**src/rtl/fifo_arb_pkg.sv**
```systemverilog
// Shared types and helpers for the fifo write-side arbiter and its round-robin picker.
package fifo_arb_pkg;

  typedef enum logic [0:0] {StIdle, StGrant} arb_state_e;

  // Widest requester vector the one-hot helper can encode.
  localparam int unsigned MaxReq = 32;

  // Index width for n items; never narrower than one bit.
  function automatic int unsigned id_width(input int unsigned n);
    return (n > 1) ? $clog2(n) : 1;
  endfunction

  // One-hot encode of idx; callers cast the result down to their own width.
  function automatic logic [MaxReq-1:0] onehot(input int unsigned idx);
    return MaxReq'(1) << idx;
  endfunction

endpackage

```
**src/rtl/rr_pick.sv**
```systemverilog
// Combinational round-robin selector: first set request scanning from i_rr_last+1 with
// wrap-around, so the last winner is considered only after everyone else.
module rr_pick
  import fifo_arb_pkg::*;
#(
  parameter  int unsigned N   = 4,
  localparam int unsigned IdW = id_width(N)
) (
  input  logic [N-1:0]   i_req,
  input  logic [IdW-1:0] i_rr_last,
  output logic           o_found,
  output logic [IdW-1:0] o_pick
);

  logic [IdW-1:0] w_idx;

  // Walk the N candidates in priority order and keep the first one requesting.
  always_comb begin
    o_found = 1'b0;
    o_pick  = '0;
    w_idx   = '0;
    for (int unsigned k = 0; k < N; k++) begin
      w_idx = IdW'((32'(i_rr_last) + k + 1) % N);
      if (!o_found && i_req[w_idx]) begin
        o_found = 1'b1;
        o_pick  = w_idx;
      end
    end
  end

endmodule

```
**src/rtl/fifo_wr_arb.sv**
```systemverilog
// Write-side arbiter sharing the async fifo write port among N_REQ requesters using
// round-robin with a per-grant burst limit. Write fire is combinational from the
// registered grant, so a full fifo stalls with zero latency.
module fifo_wr_arb
  import fifo_arb_pkg::*;
#(
  parameter  int unsigned D_SIZE    = 8,
  parameter  int unsigned N_REQ     = 4,
  parameter  int unsigned BURST_MAX = 4,
  localparam int unsigned IdW       = id_width(N_REQ),
  localparam int unsigned CntW      = id_width(BURST_MAX)
) (
  input  logic                    wclk,
  input  logic                    wrst,
  input  logic [N_REQ-1:0]        req,
  input  logic [N_REQ*D_SIZE-1:0] req_data,
  output logic [N_REQ-1:0]        ack,
  input  logic                    full,
  output logic                    wen,
  output logic [D_SIZE-1:0]       wdata,
  output logic                    gnt_vld,
  output logic [IdW-1:0]          gnt_id
);

  arb_state_e     r_state,     w_state_nxt;
  logic [IdW-1:0] r_gnt_id,    w_gnt_id_nxt;
  logic [IdW-1:0] r_rr_last,   w_rr_last_nxt;
  logic [CntW-1:0] r_burst_cnt, w_burst_cnt_nxt;

  logic              w_granted;
  logic              w_req_g;
  logic [D_SIZE-1:0] w_sel_data;
  logic              w_fire;
  logic              w_release;
  logic              w_found;
  logic [IdW-1:0]    w_pick;

  rr_pick #(
    .N (N_REQ)
  ) u_rr_pick (
    .i_req     (req),
    .i_rr_last (r_rr_last),
    .o_found   (w_found),
    .o_pick    (w_pick)
  );

  // Grant state; reset leaves requester 0 at top priority.
  always_ff @(posedge wclk or posedge wrst) begin
    if (wrst) begin
      r_state     <= StIdle;
      r_gnt_id    <= '0;
      r_rr_last   <= IdW'(N_REQ - 1);
      r_burst_cnt <= '0;
    end else begin
      r_state     <= w_state_nxt;
      r_gnt_id    <= w_gnt_id_nxt;
      r_rr_last   <= w_rr_last_nxt;
      r_burst_cnt <= w_burst_cnt_nxt;
    end
  end

  // Rearbitrate when idle or on release; otherwise count writes within the burst.
  always_comb begin
    w_state_nxt     = r_state;
    w_gnt_id_nxt    = r_gnt_id;
    w_rr_last_nxt   = r_rr_last;
    w_burst_cnt_nxt = r_burst_cnt;
    if (r_state == StIdle || w_release) begin
      if (w_found) begin
        w_state_nxt     = StGrant;
        w_gnt_id_nxt    = w_pick;
        w_rr_last_nxt   = w_pick;
        w_burst_cnt_nxt = '0;
      end else begin
        w_state_nxt = StIdle;
      end
    end else if (w_fire) begin
      w_burst_cnt_nxt = r_burst_cnt + CntW'(1);
    end
  end

  // Select the granted requester and drive the fifo write port and handshake.
  always_comb begin
    w_granted  = (r_state == StGrant);
    w_req_g    = 1'b0;
    w_sel_data = '0;
    for (int unsigned i = 0; i < N_REQ; i++) begin
      if (IdW'(i) == r_gnt_id) begin
        w_req_g    = req[i];
        w_sel_data = req_data[i*D_SIZE +: D_SIZE];
      end
    end
    w_fire    = w_granted & w_req_g & ~full;
    // full alone never releases; only a dropped req or the last word of a burst does.
    w_release = w_granted &
                (~w_req_g | (w_fire & (r_burst_cnt == CntW'(BURST_MAX - 1))));
    wen       = w_fire;
    ack       = w_fire ? N_REQ'(onehot(32'(r_gnt_id))) : '0;
    wdata     = w_granted ? w_sel_data : '0;
    gnt_vld   = w_granted;
    gnt_id    = r_gnt_id;
  end

endmodule

```
**config.mk**
```make
export PLATFORM = ihp-sg13g2
export DESIGN_NAME = fifo_wr_arb
export DESIGN_NICKNAME = d
export VERILOG_FILES = /design/src/rtl/fifo_arb_pkg.sv /design/src/rtl/rr_pick.sv /design/src/rtl/fifo_wr_arb.sv
export SDC_FILE = /design/constraint.sdc
export NUM_CORES = 1
export LEC_CHECK = 0
export ABC_AREA = 1
export BUFFER_PORTS_ARGS = -buffer_cell sg13g2_buf_2
export CAP_MARGIN = 5
export CORE_AREA = 18 18 81 84
export CTS_CLUSTER_SIZE = 4
export DETAILED_ROUTE_END_ITERATION = 16
export DIE_AREA = 0 0 99 102
export PLACE_DENSITY = 0.72
export SLEW_MARGIN = 0
export SYNTH_ARGS = -nofsm -noshare
export SYNTH_HDL_FRONTEND = slang
export SYNTH_HIERARCHICAL = 1
export SYNTH_SLANG_ARGS = --single-unit
```
**constraint.sdc**
```tcl
create_clock -name wclk -period 2.3 [get_ports wclk]
set_input_delay 0.115 -clock wclk [delete_from_list [all_inputs] [get_ports wclk]]
set_output_delay 0.115 -clock wclk [all_outputs]
set_load 0.02 [all_outputs]
```
# Word level (Yosys, flattened, before mapping)
# Index checks and enable logic that the tools add are counted.
[totals]
in_bits = 39
reg_bits = 7
output_inout_bits = 16
wordCells = 70
[op_classes]
n_mux = 30
shift = 1
n_eq_ne = 5
bitwise = 8
n_addsub = 7
order_cmp = 4
n_reduce_logical = 11
[ops]
columns = ["operator", "n"]
rows = [
  ["$mux W8", 5],
  ["$mux W2", 7],
  ["$mux W1", 13],
  ["$lt A2 B3 Y1 const B", 4],
  ["$add A2 B1 Y2 const B", 5],
  ["$bmux W1 S2", 4],
  ["$add A2 B2 Y2 const B", 2],
  ["$and A1 B1 Y1", 4],
  ["$eq A2 B2 Y1 const A", 2],
  ["$mux W4", 1],
  ["$reduce_and A2 Y1", 2],
  ["$shl A1 B2 Y4 const A", 1],
  ["$logic_and A1 B1 Y1", 3],
  ["$logic_not A1 Y1", 3],
  ["$not A1 Y1", 3],
  ["$eq A1 B2 Y1 const A", 1],
  ["$eq A2 B2 Y1 const B", 1],
  ["$logic_not A2 Y1", 1],
  ["$ne A2 B1 Y1 const B", 1],
  ["$reduce_bool A2 Y1", 1],
  ["$logic_or A1 B1 Y1", 1],
  ["$or A1 B1 Y1", 1],
]

# Logic depth before layout (Yosys ltp)
# Gate-level depths: netlist of the first run.
[logic_depth]
ltp_word = 15
depth_mapped = 13
mapped_depth_nobuf = 12

# Cells and area by module
# The synthesis of the first run kept the hierarchy.
[by_module_without_submodules]
columns = ["mod", "seq_area_each_um2", "n_inst", "area_each_um2", "cells_each"]
rows = [
  ["fifo_wr_arb", 342.9, 1, 1139.4, 105],
  ["rr_pick", 0.0, 1, 469.9, 48],
]

# Worst setup path after synthesis of the first run
# Ideal clock, no wire load.
[synth_path]
path_kind = "reg-to-output"
startpoint = "register r_gnt_id[1] (netlist: gnt_id[1])"
endpoint = "output ack[0]"
path_buffers = 0
arrival_ps = 1027
stages_incl_launch_ff = 8
slack_ps = 1158
required_time_ps = 2185
path_cell_list = "dfrbpq_1 > nand2_2 > nor2b_2 > nor2_2 > a21oi_2 > and2_1 > inv_1 > nor2b_1"
[synth_via]
elab_chain_len = 8
word_cells_on_any_way = 12
classes_between = "3 x eq/ne; 1 x shift; 5 x mux; 2 x bitwise; 1 x reduce/logical"
[synth_lines]
columns = ["element", "line", "rtl"]
rows = [
  ["start: declaration", "fifo_wr_arb.sv:26", "logic [IdW-1:0] r_gnt_id, w_gnt_id_nxt;"],
  ["start signal: assignment", "fifo_wr_arb.sv:56", "r_gnt_id <= w_gnt_id_nxt;"],
  ["$logic_not A2 Y1", "fifo_wr_arb.sv:88", "if (IdW'(i) == r_gnt_id) begin"],
  ["$mux W1 (3 in a row)", "fifo_wr_arb.sv:88", ""],
  ["$mux W1 (*)", "fifo_wr_arb.sv:88", ""],
  ["$and A1 B1 Y1 (*) (2 in a row)", "fifo_wr_arb.sv:93", "w_fire = w_granted & w_req_g & ~full;"],
  ["via wen", "fifo_wr_arb.sv:19", "output logic wen,"],
  ["$mux W4 (*)", "fifo_wr_arb.sv:98", "ack = w_fire ? N_REQ'(onehot(32'(r_gnt_id))) : '0;"],
  ["end: declaration", "fifo_wr_arb.sv:17", "output logic [N_REQ-1:0] ack,"],
]
# Mark *: on every way through the listed nets, which the timed path passes. The rest lies on a longest branch.

# Worst setup path in the final report of the first run
[layout_path]
startpoint = "register r_rr_last[0]"
endpoint = "register r_burst_cnt[1]"
[layout_via]
elab_chain_len = 15
word_cells_on_any_way = 26
classes_between = "6 x add/sub; 1 x eq/ne; 12 x mux; 7 x reduce/logical"
[layout_lines]
columns = ["element", "line", "rtl"]
rows = [
  ["start: declaration", "fifo_wr_arb.sv:27", "logic [IdW-1:0] r_rr_last, w_rr_last_nxt;"],
  ["start signal: assignment", "fifo_wr_arb.sv:52", "r_rr_last <= IdW'(N_REQ - 1);"],
  ["start signal: assignment", "fifo_wr_arb.sv:57", "r_rr_last <= w_rr_last_nxt;"],
  ["parallel branches: the longest is 12 deep, another holds $add A2 B1 Y2", "n/a", ""],
  ["$mux W1 (*)", "rr_pick.sv:24", "if (!o_found && i_req[w_idx]) begin"],
  ["via w_found", "fifo_wr_arb.sv:35", "logic w_found;"],
  ["$ne A2 B1 Y1 (no source line) (*)", "n/a", ""],
  ["$reduce_and A2 Y1 (no source line) (*)", "n/a", ""],
  ["end signal: assignment", "fifo_wr_arb.sv:58", "r_burst_cnt <= w_burst_cnt_nxt;"],
  ["end: declaration", "fifo_wr_arb.sv:28", "logic [CntW-1:0] r_burst_cnt, w_burst_cnt_nxt;"],
]
# Mark *: on every way through the listed nets, which the timed path passes. The select of a mux whose other input is x is not followed.
# A chain may end at the register's enable or synchronous reset.

==> results of run 1 <==
layer usage:
layer   vias up  global-route usage, %  routed length, µm
Metal5        -                      0                  0
Metal4        0                      0                 18
Metal3       11                   8.81               1890
Metal2      483                   16.5               2530
Metal1      610                      -                  -
kinds of logic after synthesis:
| kind of cell | share of synthesized area [%] |
|---|---|
| simple gates | 49.3 |
| buf+inv | 13.0 |
| compound gates | 14.7 |
| flops | 21.3 |
| xor+xnor | 1.80 |
worst paths after layout:
| path | cells after the start | to | slack [ns] | start |
|---|---|---|---|---|
| worst max-delay path | 12 | r_burst_cnt[1]$_DFFE_PP0P_ | 0.89 | r_rr_last[0]$_DFFE_PP1P_ |
| worst min-delay path | 5 | r_burst_cnt[0]$_DFFE_PP0P_ | 0.26 | full |
| worst max register to register | 12 | r_burst_cnt[1]$_DFFE_PP0P_ | 0.89 | r_rr_last[0]$_DFFE_PP1P_ |
| worst min register to register | 2 | r_rr_last[0]$_DFFE_PP1P_ | 0.30 | r_rr_last[0]$_DFFE_PP1P_ |
| max in group asynchronous | 2 | r_burst_cnt[0]$_DFFE_PP0P_ | 1.94 | wrst |
| min in group asynchronous | 2 | gnt_id[0]$_DFFE_PP0P_ | 0.33 | wrst |
worst max-delay path: stages (launching register included):
cell and delay (ns):
sg13g2_dfrbpq_1 0.19, sg13g2_inv_1 0.05, sg13g2_buf_1 0.23, sg13g2_inv_8 0.06, sg13g2_nand2_1 0.06, sg13g2_nand2_2 0.07
sg13g2_nor2_2 0.10, sg13g2_nand3_1 0.24, sg13g2_inv_1 0.10, sg13g2_nand2_1 0.07, sg13g2_nand2_1 0.05, sg13g2_nand2_1 0.05
sg13g2_nand2_1 0.03
metrics by stage:
| stage | utilization, % | total power [mW] | instances |
|---|---|---|---|
| floorplan | - | 0.844 | 153 |
| global placement | 51.9 | 1.03 | 210 |
| detailed placement | 51.9 | 1.06 | 210 |
| CTS | 52.8 | 1.11 | 214 |
| global route | 52.8 | 1.22 | 214 |
| finish | 52.8 | 1.11 | 214 |
cells in the final DEF (no fill, tap or decap):
| cell type | count |
|---|---|
| sg13g2_inv_8 | 1 |
| sg13g2_buf_1 | 4 |
| sg13g2_nor2b_2 | 1 |
| sg13g2_xor2_1 | 1 |
| sg13g2_and2_1 | 1 |
| sg13g2_nor2_1 | 18 |
| sg13g2_or2_1 | 1 |
| sg13g2_nor2b_1 | 3 |
| sg13g2_inv_2 | 2 |
| sg13g2_nor3_1 | 2 |
| sg13g2_nand3_1 | 9 |
| sg13g2_nor2_2 | 5 |
| sg13g2_nand2b_1 | 2 |
| sg13g2_xnor2_1 | 1 |
| sg13g2_inv_1 | 25 |
| sg13g2_nand2_1 | 43 |
| sg13g2_a21oi_2 | 2 |
| sg13g2_a221oi_1 | 8 |
| sg13g2_buf_2 | 57 |
| sg13g2_nand2_2 | 10 |
| sg13g2_dfrbpq_1 | 7 |
| sg13g2_nand4_1 | 1 |
| sg13g2_o21ai_1 | 10 |
power by group:
part | switching, mW | total, mW | internal, mW
Clock | 0.0283 | 0.0554 | 0.0271
Sequential | 0.0336 | 0.273 | 0.240
Combinational | 0.490 | 0.783 | 0.293
Total | 0.552 | 1.11 | 0.559
flip-flops by register name, indices dropped and copies added, names as in the netlist:
| signal | cells |
|---|---|
| gnt_id | 2 |
| r_burst_cnt | 2 |
| gnt_vld | 1 |
| r_rr_last | 2 |
cell type report:
| cell class | count | area (µm²) | area share [%] |
|---|---|---|---|
| repair buffers | 58 | 519 | 24.5 |
| clock buffers | 3 | 27.2 | 1.29 |
| clock inverters | 1 | 5.44 | 0.257 |
| inverters | 27 | 163 | 7.72 |
| multi-input cells | 118 | 1060 | 50.0 |
| flip-flops and latches | 7 | 343 | 16.2 |
==> flow_summary.ini, run 1 <==
[status]
status = finished, final reports clean

[sta]
final_hold_viol_count = 0
fmax_ghz = 0.708
fanout_violations = 0
setup-violations-final = 0
fin_skew_ns = 0.00826
smallest_hold_slack_ns = 0.255
drv_slew = 0
timing.final.ws_setup_ns = 0.888
shortest_clock_period_the_worst_path_allows_after_layout_ns = 1.41
timing.slew.headroom_pct = 88.1
worst_pin_slew_ns = 0.298
totalNegativeSetupSlack_ns = 0
grt_setup_unrepaired = no
period_share_pct = 61.4

[route]
routed_wl_um = 4440
num_vias = 1104
drt_iter0_markers = 69
post_drt_via_cell_ratio = 5.16
post_route_antenna_net_violation_count = 0
dr.pass1.iters = 4
avgRoutedWirePerCell_um = 20.8
drt_drc = 0

[global_route]
number_of_antenna_violations_at_the_first_check_in_global_routing = 0
via_count_of_the_first_global_routing_pass = 1108
first_pass_grt_wire_length_um = 7030
grt_max_degree = 9
grt_usage_pct = 6.14
grt_overflow_total = 0

[cts]
cts_setup_buffers = 0
postCtsResizedCells = 0
clock_latency_ns = 0.15
clockBufferDepth = 2
tritoncts = done
h-tree-depth = 1
post_cts_hold_buffer_count = 0
numCtsBuffers = 3
ctsRootBufferMaster = sg13g2_buf_2
clkSlewWorstSetupHoldPaths_ns = 0.05
cts.sinks = 7

[synth]
synthTopCellsByArea = sg13g2_dfrbpq_1 (21%), sg13g2_nand2_1 (19%), sg13g2_inv_1 (8.1%)
ys_seq_area_share_pct = 21.3
synth_top_area_share_pct = 21.3
syn_area_per_cell_um2 = 10.5
synth.lib_cells_used.distinct = 22
postSynthCellCount = 153
post_synth_instance_area_mm2 = 0.00161
number_of_nets_produced_by_synthesis = 192
synth_top_cells_by_count = sg13g2_nand2_1 (43), sg13g2_inv_1 (24), sg13g2_nor2_1 (18)
synth_seq_cells = 7
post-synth-top-area-cell = sg13g2_dfrbpq_1
synth_flop_cell = sg13g2_dfrbpq_1
ys_warn_count = 4
synth_most_common_cell = sg13g2_nand2_1

[floorplanning]
core_region_area_mm2 = 0.00401
floorplan.die_area_mm2 = 0.0101
initial_utilization_pct = 40.1
n_tap_cell = 0
die_w_um = 99
dieHeight_um = 102
floorplan.io_pins = 55
rows = 17

[worst_setup_path]
critical_path_required_ns = 2.33
worstPathArrival_ns = 1.44
path_class = reg2reg
critical_path.endpoint_type = flip-flop
crit_path_max_fanout = 8
critPathLaunchType = flip-flop

[finish]
drive_gt1_share_pct = 36.4
antenna-diode-count = 0
number_of_nets_in_the_final_layout = 254
area_growth_pct = 31.5
n_fill_cell = 267
final_design_area_no_fill_mm2 = 0.00212

[placement]
post-place-ws_ns = 0.930
cell_area_after_placement_mm2 = 0.00208
portBuffers = 54
gp_routability_congestion = 0.470
hpwlAfterDp_um = 3900

[power]
ir_worst_vdd_mv = 4.53
pwr_density_cell_mw_per_mm2 = 525
p_leak_nw = 127

[hold_path]
min_path_type = in2reg

[flow_run]
timing.max_cap.violations = 0
Power figures use the tool's default switching activity.
==> run 2: changes to the inputs <==
- PLACE_DENSITY: 0.72 -> 0.75
- clock period: 2.3 -> 1.1 ns (I/O delays scaled with it)
==> run 2 against run 1 <==
- the run now ends with setup timing unresolved
- flip-flop and latch count stayed put
- clock-buffer cell count unchanged
- cell area rose by 15%
- worst hold slack lost 0.060 ns
- via count rose by 5.5%
- combinational power rose to 2.6 times the previous value
- core utilization rose by 8.0 points
- non-clock buffer count rose by 17
- fmax rose by 26%
- first-iteration DRC count down 12%
- register-to-register slack got worse by 0.91 ns
==> flow_summary.ini, run 2 (same netlist as run 1, synthesis figures left out) <==
[status]
status = finished with violations
violations = setup timing

[cts]
tritoncts = done
cts.sinks = 7
h-tree-depth = 1
ctsRootBufferMaster = sg13g2_buf_2
clkSlewWorstSetupHoldPaths_ns = 0.04
numCtsBuffers = 3
clock_latency_ns = 0.15
post_cts_hold_buffer_count = 0
clockBufferDepth = 2

[worst_setup_path]
critical_path.endpoint_type = flip-flop
critPathLaunchType = flip-flop
critical_path_required_ns = 1.13
crit_path_max_fanout = 8
worstPathArrival_ns = 1.15
path_class = reg2reg

[finish]
final_design_area_no_fill_mm2 = 0.00244
drive_gt1_share_pct = 47.6
area_growth_pct = 51.4
mostFrequentLayoutCells = sg13g2_buf_2 (59), sg13g2_nand2_1 (30), sg13g2_nand2_2 (23), sg13g2_inv_1 (19), sg13g2_nor2_1 (16)
number_of_nets_in_the_final_layout = 271
instances_no_fill = 231
layout_commonest_cell = sg13g2_buf_2
n_fill_cell = 232
antenna-diode-count = 0

[placement]
hpwlAfterDp_um = 3500
placed_cells = 214
gp_routability_congestion = 0.458
post-place-ws_ns = -0.0309
cell_area_after_placement_mm2 = 0.00213
portBuffers = 54

[sta]
final_hold_viol_count = 0
grt_setup_unrepaired = yes
setup-violations-final = 4
fanout_violations = 0
worst_pin_slew_ns = 0.316
shortest_clock_period_the_worst_path_allows_after_layout_ns = 1.12
period_share_pct = 102
timing.final.ws_setup_ns = -0.0186
fin_skew_ns = 0.00110
fmax_ghz = 0.894
drv_slew = 0
timing.slew.headroom_pct = 87.4

[floorplanning]
die_w_um = 99
floorplan.die_area_mm2 = 0.0101
rows = 17
n_tap_cell = 0
initial_utilization_pct = 40.1
floorplan.io_pins = 55
core_region_area_mm2 = 0.00401
dieHeight_um = 102

[hold_path]
min_path_type = in2reg

[flow_run]
timing.max_cap.violations = 0

[global_route]
number_of_antenna_violations_at_the_first_check_in_global_routing = 0
grt_max_degree = 9
first_pass_grt_wire_length_um = 6450
grt_usage_pct = 5.61
grt_overflow_total = 0
via_count_of_the_first_global_routing_pass = 1079

[route]
dr.pass1.iters = 4
wl_metal3_um = 1960
num_vias = 1165
avgRoutedWirePerCell_um = 19.6
routed_wl_um = 4520
post_route_antenna_net_violation_count = 0
dr_wl_metal4_um = 90
post_drt_via_cell_ratio = 5.04
highest-signal-layer = Metal4
drt_iter0_markers = 61
metal2Wirelength_um = 2470
drt_drc = 0

[power]
p_leak_nw = 115
ir_worst_vdd_mv = 12.7
pwr_density_cell_mw_per_mm2 = 1120
[run 2: power breakdown]
part	switching, mW	internal (mW)
clock network	0.0551	0.0564
registers	0.0722	0.512
logic	1.14	0.884
[run 2: area by class of cell]
| cell class | count | area [µm²] | share of cell area, % |
|---|---|---|---|
| clock buffers | 3 | 27.2 | 1.12 |
| clock inverters | 1 | 5.44 | 0.223 |
| inverters | 27 | 178 | 7.30 |
| multi-input cells | 118 | 1120 | 45.8 |
| flip-flops and latches | 7 | 348 | 14.3 |
| repair buffers | 75 | 762 | 31.3 |
[run 2: what timing repair did]
action                     in CTS  in global routing
resized for setup               6                 30
pin swaps                       3                 17
setup buffers                   4                  9
gates cloned                    0                  0
setup endpoints to repair      18                 19
[run 2: stage by stage]
step	util, %	hold WS [ns]	setup TNS, ns	power (mW)
floorplan	-	0.246	0	1.76
global placement	53.1	0.278	0	2.22
detailed placement	53.1	0.279	-0.0908	2.22
CTS	55.0	0.205	-0.00404	2.39
global route	60.8	0.197	-1.06	2.95
finish	60.8	0.195	-0.0553	2.72
[run 2: layer usage]
metal / GRT usage (%) / up-vias
Metal3: 8.25 / 17
Metal2: 14.5 / 503
Metal5: 0 / -
Metal1: - / 645
Metal4: 0.376 / 0
[run 2: final timing paths]
path	startpoint	to	slack [ns]	depth (start not counted)
max	r_rr_last[0]$_DFFE_PP1P_	gnt_id[0]$_DFFE_PP0P_	-0.02	13
min	full	r_burst_cnt[0]$_DFFE_PP0P_	0.20	5
max reg2reg	r_rr_last[0]$_DFFE_PP1P_	gnt_id[0]$_DFFE_PP0P_	-0.02	13
min reg2reg	r_burst_cnt[1]$_DFFE_PP0P_	r_burst_cnt[1]$_DFFE_PP0P_	0.31	2
max in group asynchronous	wrst	r_burst_cnt[0]$_DFFE_PP0P_	0.83	2
min in group asynchronous	wrst	gnt_id[1]$_DFFE_PP0P_	0.25	2
[run 2: worst max-delay path: stages, from the launching register on]
cell	delay [ns]
sg13g2_dfrbpq_2	0.20
sg13g2_inv_4	0.04
sg13g2_buf_16	0.08
sg13g2_inv_8	0.03
sg13g2_nand2_2	0.03
sg13g2_nand2_2	0.06
sg13g2_nor2_2	0.10
sg13g2_buf_1	0.10
sg13g2_nand2_2	0.07
sg13g2_nand2_2	0.04
sg13g2_nand2_2	0.05
sg13g2_a21oi_2	0.07
sg13g2_nand3_1	0.09
sg13g2_nand2_1	0.05
